### config.mk
export PLATFORM = asap7
export DESIGN_NAME = instr_fetch
export DESIGN_NICKNAME = d
export VERILOG_FILES = /design/src/rtl/instr_fetch.sv
export SDC_FILE = /design/constraint.sdc
export NUM_CORES = 1
export LEC_CHECK = 0
export BUFFER_PORTS_ARGS = -buffer_cell BUFx2_ASAP7_75t_R
export CAP_MARGIN = 20
export CELL_PAD_IN_SITES_DETAIL_PLACEMENT = 2
export CELL_PAD_IN_SITES_GLOBAL_PLACEMENT = 2
export CORE_MARGIN = 2
export CORE_UTILIZATION = 35
export CORNER = BC
export CTS_CLUSTER_DIAMETER = 30
export DETAILED_ROUTE_END_ITERATION = 8
export PLACE_DENSITY = 0.8
export SLEW_MARGIN = 20
export SYNTH_ARGS = -nofsm -noshare
export SYNTH_HDL_FRONTEND = slang
export SYNTH_SLANG_ARGS = --single-unit
export TNS_END_PERCENT = 100
### constraint.sdc
# times in ps, capacitances in fF
create_clock -name clk -period 200 [get_ports clk]
set_input_delay 10 -clock clk [delete_from_list [all_inputs] [get_ports clk]]
set_output_delay 10 -clock clk [all_outputs]
set_load 2 [all_outputs]
### src/rtl/instr_fetch.sv
// Instruction fetch unit: single-outstanding word reads over req/ack,
// 2-entry {pc, instr} buffer, flush and refetch on controller PC redirect.
module instr_fetch #(
  parameter logic [31:0] RESET_PC = 32'h0000_0000
) (
  input  logic        clk,
  input  logic        rst,
  output logic        mem_req,
  output logic [31:0] mem_addr,
  input  logic        mem_ack,
  input  logic [31:0] mem_rdata,
  output logic [31:0] I,
  output logic [31:0] I_pc,
  output logic        W_IR_valid,
  input  logic        write_ir,
  input  logic        write_pc,
  input  logic [1:0]  pc_s,
  input  logic [31:0] target_a,
  input  logic [31:0] target_b
);

  localparam logic [1:0]  S_IDLE     = 2'd0;
  localparam logic [1:0]  S_BUSY     = 2'd1;
  localparam logic [1:0]  S_DISCARD  = 2'd2;
  localparam logic [31:0] ALIGN_MASK = 32'hFFFF_FFFC;
  localparam logic [31:0] RST_PC_AL  = RESET_PC & ALIGN_MASK;

  logic [1:0]  r_state;
  logic [31:0] r_fetch_pc;
  logic        r_mem_req;
  logic [31:0] r_mem_addr;
  logic [1:0]  r_count;
  logic [31:0] r_pc0, r_ins0, r_pc1, r_ins1;

  logic        w_redirect;
  logic [31:0] w_target;
  logic        w_ack;
  logic        w_push;
  logic        w_pop;
  logic [1:0]  w_wr_idx;

  assign mem_req    = r_mem_req;
  assign mem_addr   = r_mem_addr;
  // Empty slots are kept at zero so the head registers drive I/I_pc directly.
  assign I          = r_ins0;
  assign I_pc       = r_pc0;
  assign W_IR_valid = (r_count != 2'd0);

  assign w_redirect = write_pc & ((pc_s == 2'b01) | (pc_s == 2'b10));
  assign w_ack      = r_mem_req & mem_ack;
  assign w_push     = (r_state == S_BUSY) & w_ack & ~w_redirect;
  assign w_pop      = write_ir & W_IR_valid & ~w_redirect;
  assign w_wr_idx   = r_count - {1'b0, w_pop};

  // Redirect target selection, word aligned.
  always_comb begin
    w_target = target_a & ALIGN_MASK;
    if (pc_s == 2'b10) begin
      w_target = target_b & ALIGN_MASK;
    end else begin
      w_target = target_a & ALIGN_MASK;
    end
  end

  // Fetch FSM: request issue, completion, discard of redirected requests.
  always_ff @(posedge clk or negedge rst) begin
    if (!rst) begin
      r_state    <= S_IDLE;
      r_fetch_pc <= RST_PC_AL;
      r_mem_req  <= 1'b0;
      r_mem_addr <= RST_PC_AL;
    end else begin
      case (r_state)
        S_IDLE: begin
          if (w_redirect) begin
            r_fetch_pc <= w_target;
          end else if (r_count != 2'd2) begin
            r_mem_req  <= 1'b1;
            r_mem_addr <= r_fetch_pc;
            r_state    <= S_BUSY;
          end
        end
        S_BUSY: begin
          if (w_redirect) begin
            r_fetch_pc <= w_target;
            if (w_ack) begin
              r_mem_req <= 1'b0;
              r_state   <= S_IDLE;
            end else begin
              r_state   <= S_DISCARD;
            end
          end else if (w_ack) begin
            r_fetch_pc <= r_mem_addr + 32'd4;
            r_mem_req  <= 1'b0;
            r_state    <= S_IDLE;
          end
        end
        S_DISCARD: begin
          if (w_redirect) begin
            r_fetch_pc <= w_target;
          end
          // The outstanding read still has to complete before a new one issues.
          if (w_ack) begin
            r_mem_req <= 1'b0;
            r_state   <= S_IDLE;
          end
        end
        default: begin
          r_mem_req <= 1'b0;
          r_state   <= S_IDLE;
        end
      endcase
    end
  end

  // Two-entry buffer: shift on pop, write behind the survivors on push.
  always_ff @(posedge clk or negedge rst) begin
    if (!rst) begin
      r_count <= 2'd0;
      r_pc0   <= 32'd0;
      r_ins0  <= 32'd0;
      r_pc1   <= 32'd0;
      r_ins1  <= 32'd0;
    end else if (w_redirect) begin
      r_count <= 2'd0;
      r_pc0   <= 32'd0;
      r_ins0  <= 32'd0;
      r_pc1   <= 32'd0;
      r_ins1  <= 32'd0;
    end else begin
      if (w_pop) begin
        r_pc0  <= r_pc1;
        r_ins0 <= r_ins1;
        r_pc1  <= 32'd0;
        r_ins1 <= 32'd0;
      end
      if (w_push) begin
        if (w_wr_idx == 2'd0) begin
          r_pc0  <= r_mem_addr;
          r_ins0 <= mem_rdata;
        end else begin
          r_pc1  <= r_mem_addr;
          r_ins1 <= mem_rdata;
        end
      end
      r_count <= r_count + {1'b0, w_push} - {1'b0, w_pop};
    end
  end

endmodule

==> results.txt, run 1 <==
Yosys reg bits: 197
first-pass GRT wire length: 8.75 mm
M3 WL: 3.27 mm
main combinational cell family by area after synthesis: compound AO/OA/AOI/OAI gates
synth top area cells: DFFASRHQNx1 46%, NAND2x1 9.3%, OA21x2 6.7%, OA211x2 5.1%, AOI21x1 4.8%
Hold EP: r_ins1[18]
RR Startpoint: r_count[0]
GP Congestion: 0.575
M4 WL: 539 um
fin worst setup slack: -21.8 ps
compound-gate portion of the synthesized area: 23.8%
startpoint types: flip-flop
max_slew headroom: 42.5%
Detail Route Antenna Nets: 0
Root Driver: BUFx8
Netlist cell types: 40
Critical-path top delay cell: DFFASRHQNx1
Final Hold Vio Count: 0
crit path capture type: flip-flop
remaining routing DRC violations: 0
FF-to-FF End: I_pc[15]
vias in the first global route: 14.2k
warnings from Yosys: 1
min Tclk post-route: 222 ps
fill count: 3,100
utilization after layout: 50.9%
Power Density: 36,900 nW/um2
wire per inst: 2.96 um
Final Non-Filler Cells: 2,062
Post-Syn Instances: 1,175
Static Leak: 139 nW
CTS Buffer Depth: 2
worst hold stages: 6
RSZ-0062 raised after global routing: true
Setup Viol. Count Final: 149
sequential-to-total area share from yosys stat: 45.7%
Core Rows: 79
Yosys top cell area share: 45.7%
reg2reg path depth: 9
XOR/XNOR Fraction of Synth Area: 1.11%
gr ovfl total: 0
Syn Area/Cell: 0.139 um2
count leader, synth: DFFASRHQNx1
synth-to-layout area growth: 43.2%
full die area: 656 um2
CTS buffer count: 17
WL final: 6.11 mm
CTS Sinks: 197
via count: 14.8k
Final #Nets: 1,994
cell count after placement: 1,750
CP peak stage delay: 46 ps
top cells by count, synth: 197 x DFFASRHQNx1, 173 x NAND2x1, 124 x INVx1, 107 x OA21x2, 81 x OR3x1
fmax: 4510 MHz
Tot GR Track Use: 10.7%
Clock Latency Late Sink: 62 ps
status: finished with violations
r2r setup slk: -22 ps
Max Cap Viol: 0
violated checks: negative setup slack
Synth Cell Area: 164 um2
top_reg_cell synth: DFFASRHQNx1
pre-CTS setup slack: -11.3 ps
hold_sp: mem_rdata[18]
number of antenna diodes: 0
dpl hpwl: 3.60 mm
chip height: 25.6 um
Final period util: 111%
M2 wire length: 2.13 mm
Simple-Gate Fraction of Synth Area: 21.6%
H-tree Lvls: 4
Critical Path Fanout Max: 6
post-synth top area cell: DFFASRHQNx1
HP Class: primary input to flip-flop
# port buffers: 196
CTS tree: done
critical path cell sequence: BUFx3, NAND2x2, OA211x2, BUFx3, BUFx6f, BUFx12f, NAND2x1, OA211x2, OA21x2
Slew Viols, Final: 0
CTS clk-pin slew, worst paths: 14 ps
largest net degree at the start of global routing: 61
vias per cell: 7.17
Initial Utilization: 35.6%
fraction of layout cells with a size suffix above 1: 50.6%
Pre-antenna DRT Iters: 4
crit path kind: flip-flop to flip-flop
Starting DRT DRC Count: 262
Post-synth ARST share: 100%
Max VDD drop: 11.6 mV
Core Area: 460 um2
worst path arrival time: 267 ps
Adder-Cell Fraction of Synth Area: 0.0802%
I/O pin count: 201
WP data required: 245 ps
clock skew after layout: 5.00 ps
Die Width: 25.6 um
slew of the pin with the lowest slew margin: 184 ps
==> state kept, by name (all words and copies together), names as in the netlist <==
signal	flops
I	32
I_pc	32
mem_addr	32
mem_req	1
r_count	2
r_fetch_pc	32
r_ins1	32
r_pc1	32
r_state	2
==> area by class of cell <==
cell class	instances	area, um2	share of cell area (%)
multi-input cells	765	79.8	34.1
flip-flops and latches	197	74.7	31.9
repair buffers	589	53.9	23.0
tie cells	197	8.62	3.68
clock buffers	23	6.27	2.68
inverters	124	5.44	2.32
well taps	158	4.61	1.97
clock inverters	9	0.787	0.336
==> per-stage QoR <==
step | hold slack (ps) | TNS, ps | area, um2 | power [mW]
3_3_place_gp | 28.7 | -102 | 197 | 6.41
3_5_place_dp | 28.7 | -193 | 197 | 6.49
6_report | 3.25 | -1442 | 234 | 8.64
2_1_floorplan | -6.90 | -170 | 173 | 5.32
4_1_cts | 0.0230 | -833 | 228 | 8.42
5_1_grt | 1.67 | -2253 | 234 | 8.91
==> metal layers <==
layer	vias up	global-route usage, %	part of all wire, %
M7	-	0	0
M6	0	0	0
M5	2	2.42	2.9
M4	131	3.25	8.8
M3	804	24.0	53
M2	8660	22.0	35
M1	5193	-	-
==> kinds of logic after synthesis <==
kind of cell	after synthesis
simple gates	395
xor+xnor	11
buf+inv	215
other cells	1
fa+ha+maj	1
compound gates	355
flops	197
==> worst max path at each step <==
| stage | start | to | slack, ps |
|---|---|---|---|
| 6_report | r_count[0] | I_pc[15] | -22 |
| 5_1_grt | r_count[0] | I_pc[15] | -27 |
| 4_1_cts | mem_addr[5] | r_fetch_pc[31] | -12 |
| 3_5_place_dp | mem_addr[6] | r_fetch_pc[19] | -11 |
| 3_3_place_gp | mem_addr[6] | r_fetch_pc[19] | -9 |
| 2_1_floorplan | mem_addr[2] | r_fetch_pc[15] | -17 |
==> placed cells by master (no fill, tap or decap), drive strengths merged, types with 4 or more instances in the layout <==
master     synthesis  layout
AND2              80      80
AND3              33      35
AO21              69      69
AO221              4       4
AO32              12      12
AOI21             67      67
BUF               91     612
DFFASRHQN        197     197
INV              124     133
NAND2            174     174
OA21             107     107
OA211             72      72
OAI21             12      12
OR2                4       4
OR3               84      85
OR4               12      12
OR5                4       4
TIEHI              1     197
XNOR2             10      10
==> what timing repair did <==
action                                  in CTS  in global routing
resized for setup                           86                 65
gates cloned                                24                  8
hold buffers                               212                  0
setup buffers                               21                 18
endpoints found under the setup margin     106                155
pin swaps                                   58                 62
endpoints found under the hold margin      141                  0
==> power breakdown <==
group	switching (mW)	internal (mW)
Sequential	0.328	2.08
Combinational	2.28	2.38
Clock	0.653	0.916
==> worst max-delay path, delay by kind of cell (launching register included) <==
| kind | cells | cell delay, ps |
|---|---|---|
| buffers and inverters | 4 | 68 |
| and+or+nand+nor | 2 | 15 |
| DFF | 1 | 46 |
| AOI/OAI and AO/OA | 3 | 73 |
Note: power is estimated with default switching activity, not from simulation.
==> run 2: changes to the inputs <==
- CTS_BUF_LIST: default -> BUFx4_ASAP7_75t_R BUFx8_ASAP7_75t_R
- REMOVE_ABC_BUFFERS: default -> 1
==> results.txt, run 2 (synthesized netlist as in run 1, its figures left out) <==
status: finished with violations
violated checks: negative setup slack
Clock Latency Late Sink: 52 ps (-10 ps)
setup TNS: -1120 ps (+322 ps)
fraction of layout cells with a size suffix above 1: 47.8% (-2.8 points)
WL final: 5.61 mm (-8.3%)
Final Total Pwr: 7.97 mW (-7.8%)
clock skew after layout: 4.46 ps (-0.542 ps)
max_slew headroom: 56.3% (+14 points)
min Tclk post-route: 215 ps (-6.78 ps)
CTS Sinks: 197 (unchanged)
r2r setup slk: -15 ps (+7 ps)
M2 wire length: 2.11 mm (-0.66%)
via count: 14.2k (-4.0%)
Die Width: 25.6 um (unchanged)
chip height: 25.6 um (unchanged)
Final Non-Filler Cells: 1,995 (-3.2%)
fin worst setup slack: -15.0 ps (+6.78 ps)
full die area: 656 um2 (unchanged)
HP Class: primary input to flip-flop
M3 WL: 2.82 mm (-14%)
largest net degree at the start of global routing: 58 (-4.9%)
number of antenna diodes: 0 (unchanged)
Root Driver: BUFx8
Detail Route Antenna Nets: 0 (unchanged)
Starting DRT DRC Count: 219 (-16%)
CTS tree: done
RR Startpoint: r_count[0]
Power Density: 35,400 nW/um2 (-4.1%)
Final #Nets: 1,930 (-3.2%)
remaining routing DRC violations: 0 (unchanged)
crit path kind: flip-flop to flip-flop
synth-to-layout area growth: 37.6%
# port buffers: 196 (unchanged)
fmax: 4650 MHz (+3.2%)
Tot GR Track Use: 9.63% (-1.1 points)
M4 WL: 535 um (-0.74%)
Slew Viols, Final: 0 (unchanged)
Final Hold Vio Count: 0 (unchanged)
commonest non-fill, non-tap cells in the layout: 332 x BUFx2, 197 x DFFASRHQNx1, 197 x TIEHIx1
first-pass GRT wire length: 7.90 mm (-9.8%)
Setup Viol. Count Final: 133 (-11%)
reg2reg path depth: 8 (-1)
WP data required: 244 ps (about the same)
CP Launch Point: r_count[0]
Pre-antenna DRT Iters: 4 (unchanged)
cell count after placement: 1,767 (+0.97%)
Max Cap Viol: 0 (unchanged)
GP Congestion: 0.553 (-3.8%)
Max VDD drop: 10.9 mV (-6.4%)
Core Rows: 79 (unchanged)
wire per inst: 2.81 um (-5.2%)
I/O pin count: 201 (unchanged)
Critical Path Fanout Max: 15 (+9)
Core Area: 460 um2 (unchanged)
crit path capture type: flip-flop
Static Leak: 132 nW (-5.2%)
gr ovfl total: 0 (unchanged)
CTS clk-pin slew, worst paths: 15 ps (about the same)
most common cell after layout, fill and taps aside: BUFx2
slew of the pin with the lowest slew margin: 140 ps (-44.2 ps)
Final period util: 108% (-3.4 points)
startpoint types: flip-flop
vias in the first global route: 13.4k (-5.9%)
FF-to-FF End: I_pc[17]
CTS Buffer Depth: 2 (unchanged)
vias per cell: 7.11 (-0.81%)
dpl hpwl: 3.59 mm (-0.37%)
RSZ-0062 raised after global routing: true
H-tree Lvls: 4 (unchanged)
Initial Utilization: 35.6% (unchanged)
pre-CTS setup slack: -12.8 ps (-1.54 ps)
fill count: 3,054 (-1.5%)
worst path arrival time: 260 ps (-7 ps)
CTS buffer count: 17 (unchanged)
Worst Setup EP: I_pc[17]
run 2: cell count changes in the layout (fill, tap and decap cells not counted), sizes merged:
cell,previous run,this run
BUF,612,550
INV,133,128
run 2: worst min path at each step:
stage | depth (start not counted) | from | endpoint
after floorplan | 0 | rst | I[0]
after global placement | 1 | rst | I[21]
after detailed placement | 1 | rst | I[10]
after CTS | 5 | target_b[15] | r_fetch_pc[15]
after global routing | 4 | target_a[7] | r_fetch_pc[7]
final | 4 | target_a[7] | r_fetch_pc[7]
run 2: worst max-delay path, stage by stage, from the launching register on:
cell and delay (ps):
DFFASRHQNx1 44, BUFx3 17, OAI21x1 8, AO31x2 23, OR3x2 33, BUFx6f 19
BUFx6f 17, OA211x2 27, OA21x2 17
run 2: where the power goes:
group | internal [mW] | switching [mW] | total [mW] | leakage, nW
Combinational | 2.34 | 2.20 | 4.54 | 106
Clock | 0.528 | 0.518 | 1.05 | 3.68
Sequential | 2.08 | 0.305 | 2.38 | 21.6
Total | 4.94 | 3.02 | 7.97 | 132
run 2: area by class of cell:
type                            count  area (um2)  share of cell area, %
Inverter                          124        5.44                   2.42
Tie cell                          197        8.62                   3.83
Tap cell                          158        4.61                   2.05
Multi-Input combinational cell    765        78.9                   35.0
Clock inverter                      4       0.277                  0.123
Clock buffer                       25        4.08                   1.81
Sequential cell                   197        74.7                   33.2
Timing Repair Buffer              525        48.5                   21.6
run 2: through the flow:
step,util (%),hold WS [ps],area [um2]
5_1_grt,49.0,0.617,225
3_5_place_dp,43.0,18.6,198
2_1_floorplan,-,-6.90,165
4_1_cts,47.1,0.198,216
3_3_place_gp,43.0,18.1,198
6_report,49.0,3.32,225
run 2: what timing repair did:
action | in CTS | in global routing
cloned | 9 | 12
hold buffers | 136 | 1
pin swaps | 21 | 111
resized for setup | 43 | 120
setup buffers | 14 | 32
hold endpoints to repair | 120 | 1
endpoints found under the setup margin | 115 | 164
run 2: layer usage:
layer  part of all wire, %  global-route usage [%]  up-vias
M7                       0                       0        -
M6                   0.018                       0        0
M5                     2.5                    1.97        2
M4                     9.5                    3.00      114
M3                      50                    20.0      776
M2                      38                    21.8     8242
M1                       -                       -     5059
==> run 3: changes to the inputs <==
- GPL_TIMING_DRIVEN: default -> 0
==> results.txt, run 3 (synthesized netlist as in run 1, its figures left out) <==
Core Area: 460 um2 (unchanged)
GP Congestion: 0.528 (-4.6%)
remaining routing DRC violations: 0 (unchanged)
max_slew headroom: 28.7% (-28 points)
vias in the first global route: 14.1k (+5.7%)
chip height: 25.6 um (unchanged)
Max VDD drop: 12.2 mV (+12%)
Static Leak: 139 nW (+5.4%)
worst path arrival time: 280 ps (+20 ps)
fill count: 2,995 (-1.9%)
CTS Buffer Depth: 2 (unchanged)
HP Class: primary input to flip-flop
wire per inst: 3.51 um (+25%)
most common cell after layout, fill and taps aside: BUFx2
full die area: 656 um2 (unchanged)
via count: 15.4k (+8.8%)
# port buffers: 196 (unchanged)
slew of the pin with the lowest slew margin: 228 ps (+88.4 ps)
status: finished with violations
min Tclk post-route: 241 ps (+25.8 ps)
dpl hpwl: 3.13 mm (-13%)
Die Width: 25.6 um (unchanged)
cell count after placement: 1,647 (-6.8%)
crit path kind: flip-flop to flip-flop
Setup Viol. Count Final: 178 (+34%)
commonest non-fill, non-tap cells in the layout: 353 x BUFx2, 197 x DFFASRHQNx1, 197 x TIEHIx1
CTS Sinks: 197 (unchanged)
largest net degree at the start of global routing: 75 (+29%)
gr ovfl total: 0 (unchanged)
CTS clk-pin slew, worst paths: 18 ps (+3 ps)
M3 WL: 3.66 mm (+30%)
Initial Utilization: 35.6% (unchanged)
fmax: 4150 MHz (-11%)
Final #Nets: 1,935 (+0.26%)
first-pass GRT wire length: 9.13 mm (+16%)
CTS tree: done
Critical Path Fanout Max: 7 (-8)
H-tree Lvls: 4 (unchanged)
number of antenna diodes: 0 (unchanged)
Pre-antenna DRT Iters: 4 (unchanged)
crit path capture type: flip-flop
WL final: 7.03 mm (+25%)
pre-CTS setup slack: -146 ps (-133 ps)
Final Non-Filler Cells: 2,003 (+0.40%)
Slew Viols, Final: 0 (unchanged)
Power Density: 36,500 nW/um2 (+3.1%)
clock skew after layout: 5.74 ps (+1.29 ps)
I/O pin count: 201 (unchanged)
synth-to-layout area growth: 42.2%
Tot GR Track Use: 11.5% (+1.9 points)
Final Hold Vio Count: 0 (unchanged)
Final Cell Area: 232 um2 (+3.3%)
vias per cell: 7.71 (+8.4%)
RSZ-0062 raised after global routing: true
fraction of layout cells with a size suffix above 1: 50.2% (+2.4 points)
placed instance area: 188 um2 (-4.9%)
setup TNS: -4238 ps (-3117 ps)
Core Rows: 79 (unchanged)
Final period util: 120% (+13 points)
M2 wire length: 2.39 mm (+13%)
Clock Latency Late Sink: 55 ps (+3 ps)
Detail Route Antenna Nets: 0 (unchanged)
Max Cap Viol: 0 (unchanged)
Final Total Pwr: 8.48 mW (+6.5%)
fin worst setup slack: -40.8 ps (-25.8 ps)
Starting DRT DRC Count: 267 (+22%)
violated checks: negative setup slack
startpoint types: flip-flop
CTS buffer count: 17 (unchanged)
WP data required: 239 ps (-6 ps)
Root Driver: BUFx8
M4 WL: 758 um (+42%)
-- run 3: changes by cell type in the layout (fill, tap and decap cells not counted), moves of 4 or more --
cell / previous run / this run
BUFx3: 99 / 73
AND2x2: 78 / 71
BUFx6f: 70 / 39
BUFx12f: 16 / 27
OR3x2: 4 / 8
NAND2x1: 142 / 108
AND2x4: 2 / 12
INVx2: 3 / 7
BUFx2: 332 / 353
NAND2x2: 32 / 68
BUFx16f: 0 / 14
-- run 3: per-stage QoR --
| step | hold slack (ps) | util, % |
|---|---|---|
| finish | 4.81 | 50.6 |
| global route | 0.845 | 50.6 |
| CTS | 0.117 | 48.7 |
| detailed placement | 14.1 | 40.9 |
| global placement | 29.2 | 40.0 |
| floorplan | -6.90 | - |
-- run 3: timing repair --
action / CTS / global route
setup endpoints to repair: 192 / 193
setup buffers: 87 / 31
hold buffers: 155 / 3
resized for setup: 125 / 96
gates cloned: 41 / 15
hold endpoints to repair: 161 / 3
pin swaps: 88 / 108
-- run 3: worst paths after layout --
check	startpoint	to	slack, ps	cells past startpoint
hold / removal	target_a[18]	r_fetch_pc[18]	5	4
min in group asynchronous	rst	I[18]	15	6
hold reg to reg	mem_addr[1]	r_fetch_pc[1]	40	1
setup / recovery	r_count[1]	I[12]	-41	9
max in group asynchronous	rst	r_pc1[13]	93	8
setup reg to reg	r_count[1]	I[12]	-41	9
-- run 3: critical path, stage by stage (launching register included) --
cell	delay (ps)
DFFASRHQNx1	51
BUFx3	20
NAND2x2	7
OA211x2	36
BUFx6f	19
BUFx16f	15
BUFx16f	21
NAND2x1	8
OA211x2	20
OA21x2	16
-- run 3: metal layers --
layer  track usage (%)  part of all wire [%]
M2                24.9                    34
M3                24.8                    52
M4                3.67                    11
M5                2.50                   3.1
M6                   0                     0
M7                   0                     0
-- run 3: power breakdown --
group | total, mW | leakage [nW] | switching [mW] | internal (mW)
registers | 2.44 | 21.6 | 0.365 | 2.08
logic | 4.94 | 113 | 2.44 | 2.49
clock network | 1.11 | 3.88 | 0.568 | 0.537
total | 8.48 | 139 | 3.38 | 5.11
-- run 3: area by class of cell --
class | instances | area, um2 | area share [%]
Timing Repair Buffer | 512 | 50.2 | 21.6
Clock inverter | 8 | 0.569 | 0.245
Clock buffer | 24 | 4.05 | 1.74
Tie cell | 197 | 8.62 | 3.71
Multi-Input combinational cell | 783 | 84.2 | 36.2
Inverter | 124 | 5.47 | 2.35
Tap cell | 158 | 4.61 | 1.98
Sequential cell | 197 | 74.7 | 32.1
